`config.mk`:
```
export PLATFORM = asap7
export DESIGN_NAME = pipeline_control
export DESIGN_NICKNAME = d
export VERILOG_FILES = /design/src/rtl/pipeline_control.sv
export SDC_FILE = /design/constraint.sdc
export NUM_CORES = 1
export LEC_CHECK = 0
export BUFFER_PORTS_ARGS = -buffer_cell BUFx2_ASAP7_75t_R
export CAP_MARGIN = 10
export CORE_ASPECT_RATIO = 0.8
export CORE_MARGIN = 1
export CORE_UTILIZATION = 30
export CORNER = BC
export CTS_CLUSTER_DIAMETER = 15
export CTS_CLUSTER_SIZE = 16
export DETAILED_ROUTE_END_ITERATION = 8
export GPL_TIMING_DRIVEN = 0
export SLEW_MARGIN = 20
export SYNTH_ARGS = -nofsm -noshare
export SYNTH_HDL_FRONTEND = slang
export SYNTH_SLANG_ARGS = --single-unit
```
`constraint.sdc`:
```
# times in ps, capacitances in fF
create_clock -name i_clk -period 340 [get_ports i_clk]
set_input_delay 68 -clock i_clk [delete_from_list [all_inputs] [get_ports i_clk]]
set_output_delay 68 -clock i_clk [all_outputs]
set_load 5 [all_outputs]
```
`src/rtl/pipeline_control.sv`:
```
// Pipeline enable/flush sequencing for the 5-stage MIPS core: hazard response,
// HALT drain, debug freeze/single-step and a pipeline-advance counter.
//
// state   | meaning
// RUN     | normal issue; hazard requests map to enables/flushes
// DRAIN   | fetch stopped, bubbles inserted while older instructions retire
// HALTED  | pipeline parked until i_restart
module pipeline_control #(
  parameter int DRAIN_CYCLES = 3,
  parameter int CNT_W        = 32
) (
  input  logic             i_clk,
  input  logic             i_rst_n,
  input  logic             i_stall,
  input  logic             i_flush,
  input  logic             i_halt,
  input  logic             i_dbg_en,
  input  logic             i_dbg_step,
  input  logic             i_restart,
  output logic             o_pc_en,
  output logic             o_if_id_en,
  output logic             o_if_id_flush,
  output logic             o_id_ex_flush,
  output logic             o_pipe_en,
  output logic             o_halted,
  output logic [1:0]       o_state,
  output logic [CNT_W-1:0] o_adv_count
);

  localparam int DW = $clog2(DRAIN_CYCLES + 1);

  localparam logic [1:0]    ST_RUN     = 2'b00;
  localparam logic [1:0]    ST_DRAIN   = 2'b01;
  localparam logic [1:0]    ST_HALTED  = 2'b10;
  localparam logic [DW-1:0] DRAIN_LOAD = DW'(DRAIN_CYCLES - 1);

  logic [1:0]       state_q, state_d;
  logic [DW-1:0]    drain_q, drain_d;
  logic [CNT_W-1:0] adv_cnt_q, adv_cnt_d;

  logic adv;
  logic pc_en, if_id_en, if_id_flush, id_ex_flush, pipe_en;

  assign adv = !i_dbg_en || i_dbg_step;

  always_ff @(posedge i_clk or negedge i_rst_n) begin
    if (!i_rst_n) begin
      state_q   <= ST_RUN;
      drain_q   <= '0;
      adv_cnt_q <= '0;
    end else begin
      state_q   <= state_d;
      drain_q   <= drain_d;
      adv_cnt_q <= adv_cnt_d;
    end
  end

  always_comb begin
    state_d   = state_q;
    drain_d   = drain_q;
    adv_cnt_d = adv_cnt_q + CNT_W'(pipe_en);
    case (state_q)
      ST_RUN: begin
        if (adv && !i_flush && i_halt) begin
          state_d = ST_DRAIN;
          drain_d = DRAIN_LOAD;
        end
      end
      ST_DRAIN: begin
        if (adv) begin
          if (drain_q != '0) drain_d = drain_q - DW'(1);
          else               state_d = ST_HALTED;
        end
      end
      ST_HALTED: begin
        if (i_restart) begin
          state_d   = ST_RUN;
          adv_cnt_d = '0;
        end
      end
      default: state_d = ST_RUN;
    endcase
  end

  // Everything is gated by i_rst_n so the pipeline is frozen the instant reset asserts.
  always_comb begin
    pc_en       = 1'b0;
    if_id_en    = 1'b0;
    if_id_flush = 1'b0;
    id_ex_flush = 1'b0;
    pipe_en     = 1'b0;
    if (i_rst_n && adv) begin
      case (state_q)
        ST_RUN: begin
          pipe_en = 1'b1;
          if (i_flush)
            {pc_en, if_id_en, if_id_flush, id_ex_flush} = 4'b1111;
          else if (i_halt)
            {pc_en, if_id_en, if_id_flush, id_ex_flush} = 4'b0011;
          else if (i_stall)
            {pc_en, if_id_en, if_id_flush, id_ex_flush} = 4'b0001;
          else
            {pc_en, if_id_en, if_id_flush, id_ex_flush} = 4'b1100;
        end
        ST_DRAIN: begin
          pipe_en = 1'b1;
          {pc_en, if_id_en, if_id_flush, id_ex_flush} = 4'b0011;
        end
        default: ;
      endcase
    end
  end

  assign o_pc_en       = pc_en;
  assign o_if_id_en    = if_id_en;
  assign o_if_id_flush = if_id_flush;
  assign o_id_ex_flush = id_ex_flush;
  assign o_pipe_en     = pipe_en;
  assign o_halted      = (state_q == ST_HALTED) && i_rst_n;
  assign o_state       = state_q;
  assign o_adv_count   = adv_cnt_q;

endmodule

```
# Word-level counts from Yosys, hierarchy flattened
# Cells that the tools add are included.
# W data, S select, Z words.
[totals] out_inout_bits=40 register_bits=36 wordCells=52
[op_classes] mux=27 add_sub_neg=2 n_eq_ne=7 n_reduce_logical=13
[ops] operator="$mux W32" count=2
[ops] operator="$add A32 B1 Y32" count=1
[ops] operator="$mux W1" count=14
[ops] operator="$mux W2" count=7
[ops] operator="$ne A2 B2 Y1 const B" count=5
[ops] operator="$reduce_and A4 Y1" count=2
[ops] operator="$pmux W2 S3" count=1
[ops] operator="$logic_and A1 B1 Y1" count=4
[ops] operator="$pmux W1 S2" count=2
[ops] operator="$pmux W2 S2" count=1
[ops] operator="$reduce_bool A2 Y1" count=2
[ops] operator="$eq A2 B1 Y1 const B" count=1
[ops] operator="$eq A2 B2 Y1 const B" count=1
[ops] operator="$logic_not A1 Y1" count=2
[ops] operator="$logic_not A2 Y1" count=1
[ops] operator="$reduce_or A2 Y1" count=1
[ops] operator="$sub A2 B1 Y2 const B" count=1
[ops] operator="$logic_or A1 B1 Y1" count=1

# Longest topological paths before layout
# Gate-level depths: netlist of the first run.
[depth] depth_word=7 depth_mapped=6 ltp_nobuf=5

# Worst setup path before layout of the first run
# OpenSTA, ideal clock, no wires.
[synth_path] path_type="input-to-output" startpoint="input port i_dbg_step" endpoint="output port o_pc_en" stages=5 t_arrival_ps=182.7 path_slack_ps=89.3 path_cell_list="INVx1 NAND2x1 AND2x2 AND3x1 BUFx2"
[synth_between] elab_chain_cells=3
[synth_lines] element="start, declared" line="18" source="input logic i_dbg_step,"
[synth_lines] element="$logic_or A1 B1 Y1" line="44" source="assign adv = !i_dbg_en || i_dbg_step;"
[synth_lines] element="$logic_and A1 B1 Y1" line="92" source="if (i_rst_n && adv) begin"
[synth_lines] element="$mux W1"
[synth_lines] element="end, declared" line="20" source="output logic o_pc_en,"
# Every way passes these cells.

# Final worst setup path of the first run
[layout_path] startpoint="input port i_rst_n" endpoint="output port o_pc_en"
[layout_between] elab_chain_cells=2
[layout_lines] element="start, declared" line="13" source="input logic i_rst_n,"
[layout_lines] element="$logic_and A1 B1 Y1" line="92"
[layout_lines] element="$mux W1" line="92"
# Every way passes these cells.

==> results of run 1 <==
==> worst paths after layout <==
path	endpoint	slack [ps]	depth (start not counted)
setup / recovery	o_pc_en	32	6
hold / removal	o_adv_count[23]	49	1
setup reg to reg	o_adv_count[18]	120	6
hold reg to reg	o_adv_count[8]	52	1
max in group asynchronous	o_adv_count[7]	264	1
min in group i_clk	o_adv_count[8]	52	1
==> layout make-up <==
type / instances / area [µm²]
Buffer: 7 / 0.525
Sequential cell: 36 / 13.6
Clock buffer: 8 / 0.831
Timing Repair Buffer: 47 / 3.43
Inverter: 38 / 1.66
Multi-Input combinational cell: 155 / 16.3
Fill cell: 551 / 62.6
Tap cell: 66 / 1.92
Tie cell: 36 / 1.57
==> placed cells by master (no fill, tap or decap), types with 3 or more instances in the layout <==
| cell type | n |
|---|---|
| AND2x2 | 18 |
| AND3x1 | 19 |
| AND4x1 | 3 |
| AO21x1 | 8 |
| AOI21x1 | 5 |
| BUFx2 | 55 |
| BUFx4 | 5 |
| DFFASRHQNx1 | 36 |
| INVx1 | 38 |
| NAND2x1 | 6 |
| NOR2x1 | 14 |
| OA211x2 | 3 |
| OA21x2 | 6 |
| OAI21x1 | 5 |
| OR2x2 | 10 |
| OR3x1 | 12 |
| OR4x1 | 10 |
| OR4x2 | 3 |
| OR5x1 | 4 |
| TIEHIx1 | 36 |
| XNOR2x2 | 12 |
==> layer usage <==
layer	up-vias	GRT usage
M7	-	0
M6	0	0
M5	0	0.00841
M4	27	0.0243
M3	110	0.105
M2	1335	0.133
M1	930	-
==> through the flow <==
step                      hold slack (ps)  area (µm²)
after floorplan                      46.1        33.7
after global placement               50.7        39.0
after detailed placement             50.9        39.0
after CTS                            50.5        39.8
after global routing                 50.4        39.8
final                                48.6        39.8
==> flip-flops by register name (all words and copies together) (netlist names) <==
name,cells
drain_q,2
o_adv_count,32
o_state,2
==> power by group <==
part           internal (µW)  total [µW]  switching, µW
registers                198         266           68.0
clock network           55.9         108           52.6
logic                    159         366            207
==> cells by family after synthesis <==
family,share of synthesized area
buffers and inverters,0.0681
and+or+nand+nor,0.323
DFF,0.425
other,0.00136
AOI/OAI and AO/OA,0.113
xor gates and xnor gates,0.0708
==> summary.md, run 1 <==
• total routed wire length on the M2 layer: 293 µm
• CTS tree: done
• Critical Path Fanout Max: 39
• first-pass detailed-route iteration total: 2
• routability congestion estimate: 0.535
• Critical Setup Path Class: input pin to output pin
• vias per cell: 6.11
• Crit path required time: 272 ps
• clock latency on the worst-skew pair: 41 ps
• clk sink count: 36
• Detail Route M4 WL: 54 µm
• post-route non-filler standard cell count: 393
• Post-synth ARST share: 1.00
• Final Hold Vio Count: 0
• type of origin of the critical path: input pin
• count of standard-cell rows: 33
• Avg WL per Cell: 1.71 µm
• floorplan core area: 102 µm²
• Worst path most repeated cell: BUFx2
• most repeated cell in the gate-level netlist after synthesis: INVx1
• leakage power total: 0.0200 µW
• Antenna Diode Count: 0
• DRC violation count after routing: 0
• pre-CTS worst setup slack: 34.1 ps
• largest clock skew in the final design: 2.49 ps
• share of Yosys cell area claimed by the top area cell type: 0.425
• PostCTS Resize Cnt: 0
• die width: 13.6 µm
• overall die height: 11.3 µm
• M3 routed wirelength: 310 µm
• Detail Route Antenna Nets: 0
• Die Outline Area: 153 µm²
• Overall Power: 740 µW
• largest area contributor in the netlist: DFFASRHQNx1
• WP data arrival: 240 ps
• number of buffers and inverters on the critical path: 3
• portion of the post-synthesis area used by sequential elements: 0.425
• share of post-route cells with drive strength above 1: 0.370
• Cell Chain, Critical Path: BUFx2 > AND2x2 > AND2x2 > AND3x1 > BUFx2 > BUFx2
• nets: 334
• Overflow after GRT: 0
• Post-Place Cells: 385
• clock tree buffer depth: 2
• cell class contributing the biggest share of worst-path delay: buffers and inverters
• wirelength, routed: 671 µm
• Worst Setup End Kind: output pin
• via count of the first global-routing pass: 2232
• I/O pins: 48
• number of levels in the clock H-tree: 2
• Worst Slack Setup Final: 32.3 ps
• final setup violation count: 0
• most frequent cells after synthesis: INVx1, DFFASRHQNx1, AND3x1, AND2x2, NOR2x1
• max-slew violation count: 0
• TritonCTS Buffers: 5
• slew of the pin with the lowest slew margin: 132 ps
• Final TNS setup: 0 ps
• Period minus WS final: 308 ps
• CTS Root Buffer Type: BUFx4
• post-synth cell types: 31
• achievable frequency: 3.25 GHz
• Largest stage delay, worst path: 54 ps
• average cell area after synthesis: 0.136 µm²
• Cells after Synth: 237
• DR vias: 2402
• first-pass GRT wire length: 1080 µm
• reported max-cap violation count: 0
• number of setup buffers added after CTS: 0
• post-DP HPWL: 513 µm
• Hold-fix buffers, CTS: 0
• Port Buf Inserts: 47
• combined global-route utilization of all metal layers: 0.0555
• initial core utilization: 0.314
• maximum number of pins on one net before global-route repair: 40
• Area growth, synth to finish: 24.0%
• max-slew headroom at the worst pin: 0.588
• RSZ-0062 raised after global routing: no
• period utilisation layout: 0.905
• launching element of the worst setup path: i_rst_n
• yosys warns: 1
• Synth Cell Area: 32.1 µm²
• topmost layer with routed signal wires: M5
• clock transition at the registers of the reported paths: 16 ps
• Synth area leaders: DFFASRHQNx1, XNOR2x2, AND3x1
• most instantiated flip-flop cell in the synthesis netlist: DFFASRHQNx1
• Synth Register Bits: 36
• source of the worst register-to-register timing path: o_state[1]
• power density over the cells: 18600 mW/mm²
• CP max stage cell: BUFx2
• worst hold path type: input pin to asynchronous set/reset pin
• utilization after layout: 0.389
• outcome: completed
• worst IR drop on VDD: 3.73 mV
• number of design-rule violations left by the first detailed-router iteration: 61
No activity file was read; power rests on OpenSTA's default activity.
==> inputs of run 2 (changes only) <==
Settings changed: ABC_AREA set to 1, RECOVER_POWER set to 25.
==> run 2 against run 1 <==
- highest routed layer unchanged
- global-route usage increased by 0.20 points
- critical endpoint unchanged
- fmax up 5.0%
- synthesized cell count rose by 25%
- final area grew 12%
==> summary.md, run 2 <==
• Synth Cell Area: 36.7 µm²
• area of all placed cells without fillers: 44.6 µm²
• slew of the pin with the lowest slew margin: 133 ps
• combined global-route utilization of all metal layers: 0.0575
• Antenna Diode Count: 0
• initial core utilization: 0.307
• Die Outline Area: 171 µm²
• clock tree buffer depth: 2
• routability congestion estimate: 0.543
• Port Buf Inserts: 47
• most repeated cell in the gate-level netlist after synthesis: INVx1
• Critical Path Fanout Max: 38
• max reg flops: 32
• fill cell instance count of the final layout: 644
• clock latency on the worst-skew pair: 42 ps
• first-pass GRT wire length: 1250 µm
• final setup violation count: 0
• most instantiated flip-flop cell in the synthesis netlist: DFFASRHQNx1
• achievable frequency: 3.41 GHz
• overall die height: 11.9 µm
• wirelength, routed: 771 µm
• Synth area leaders: DFFASRHQNx1, NOR2x1, NAND2x1
• Area growth, synth to finish: 21.5%
• clock transition at the registers of the reported paths: 16 ps
• largest clock skew in the final design: 2.51 ps
• Cells after Synth: 297
• number of levels in the clock H-tree: 2
• average cell area after synthesis: 0.124 µm²
• worst IR drop on VDD: 3.20 mV
• max-slew headroom at the worst pin: 0.586
• DRC violation count after routing: 0
• number of setup buffers added after CTS: 0
• number of design-rule violations left by the first detailed-router iteration: 40
• clk sink count: 36
• count of standard-cell rows: 36
• I/O pins: 48
• Post-synth ARST share: 1.00
• first-pass detailed-route iteration total: 4
• WP data arrival: 225 ps
• CTS tree: done
• vias per cell: 5.92
• portion of the post-synthesis area used by sequential elements: 0.372
• outcome: completed
• area taken by multi-input logic gates: 19.8 µm²
• post-synth cell types: 31
• floorplan core area: 120 µm²
• Crit path required time: 272 ps
• type of origin of the critical path: input pin
• leakage power total: 0.0219 µW
• Critical Setup Path Class: input pin to output pin
• power density over the cells: 17300 mW/mm²
• Avg WL per Cell: 1.68 µm
• register area: 13.6 µm²
• via count of the first global-routing pass: 2553
• CTS Root Buffer Type: BUFx4
• nets: 394
• max-slew violation count: 0
• period utilisation layout: 0.862
• Detail Route Antenna Nets: 0
• post-DP HPWL: 616 µm
• Worst Setup End Kind: output pin
• Overflow after GRT: 0
• Hold-fix buffers, CTS: 0
• largest area contributor in the netlist: DFFASRHQNx1
• reported max-cap violation count: 0
• commonest cells after routing, fill and taps aside: INVx1, BUFx2, NOR2x1
• DR vias: 2715
• worst hold path type: input pin to register
• share of post-route cells with drive strength above 1: 0.274
• PostCTS Resize Cnt: 0
• share of Yosys cell area claimed by the top area cell type: 0.372
• most frequent cells after synthesis: INVx1, NOR2x1, DFFASRHQNx1, NAND2x1, AND3x1
• Final Hold Vio Count: 0
• die width: 14.4 µm
• maximum number of pins on one net before global-route repair: 39
• Synth Register Bits: 36
• TritonCTS Buffers: 5
• yosys warns: 1
• RSZ-0062 raised after global routing: no
• Final TNS setup: 0 ps
• total cell area at the placement stage: 43.8 µm²
• utilization after layout: 0.373
• Period minus WS final: 293 ps
[run 2: per-layer routing]
layer / vias to the layer above / global-route usage / part of all wire / wire length [µm]
M1: 1065 / - / - / -
M2: 1494 / 0.140 / 0.44 / 342
M3: 123 / 0.107 / 0.45 / 344
M4: 33 / 0.0218 / 0.075 / 58
M5: 0 / 0.0125 / 0.032 / 25
M6: 0 / 0 / 0 / 0
M7: - / 0 / 0 / 0
[run 2: through the flow]
| stage | worst slack (ps) | total power [µW] | hold slack (ps) | std cells |
|---|---|---|---|---|
| final | 46.9 | 772 | 37.3 | 459 |
| after floorplan | 102 | 577 | 43.2 | 332 |
| after detailed placement | 39.4 | 669 | 45.5 | 451 |
| after CTS | 46.0 | 778 | 36.6 | 459 |
| after global placement | 37.7 | 667 | 45.4 | 451 |
| after global routing | 35.9 | 803 | 36.4 | 459 |
[run 2: area by class of cell]
type                            count  share of cell area
Tap cell                           72              0.0471
Tie cell                           36              0.0353
Sequential cell                    36               0.306
Timing Repair Buffer               47              0.0768
Buffer                              6              0.0101
Multi-Input combinational cell    195               0.445
Clock buffer                        8              0.0186
Inverter                           59              0.0608
[run 2: where the power goes]
part / internal, µW / switching [µW]
sequential: 205 / 68.7
combinational: 148 / 241
clock: 55.9 / 53.8
total: 409 / 363
[run 2: final timing paths]
| check | cells after the start | slack (ps) | endpoint | start |
|---|---|---|---|---|
| max reg2reg | 8 | 118 | o_adv_count[8] | o_state[1] |
| max in group asynchronous | 1 | 266 | o_state[0] | i_rst_n |
| min in group asynchronous | 1 | 48 | o_adv_count[28] | i_rst_n |
| min reg2reg | 1 | 46 | drain_q[0] | drain_q[0] |
| max | 6 | 47 | o_pc_en | i_rst_n |
| min | 2 | 37 | o_adv_count[31] | i_restart |
[run 2: kinds of logic after synthesis]
family,Yosys count,share of synthesized area
simple gates,150,0.398
buf+inv,65,0.0862
compound gates,40,0.120
flops,36,0.372
xor+xnor,5,0.0222
other cells,1,0.00119
[run 2: critical path, cell delays in order]
cell     delay [ps]
BUFx2            49
NAND2x2          24
NOR2x2           20
AND3x1           18
BUFx2            14
BUFx2            18
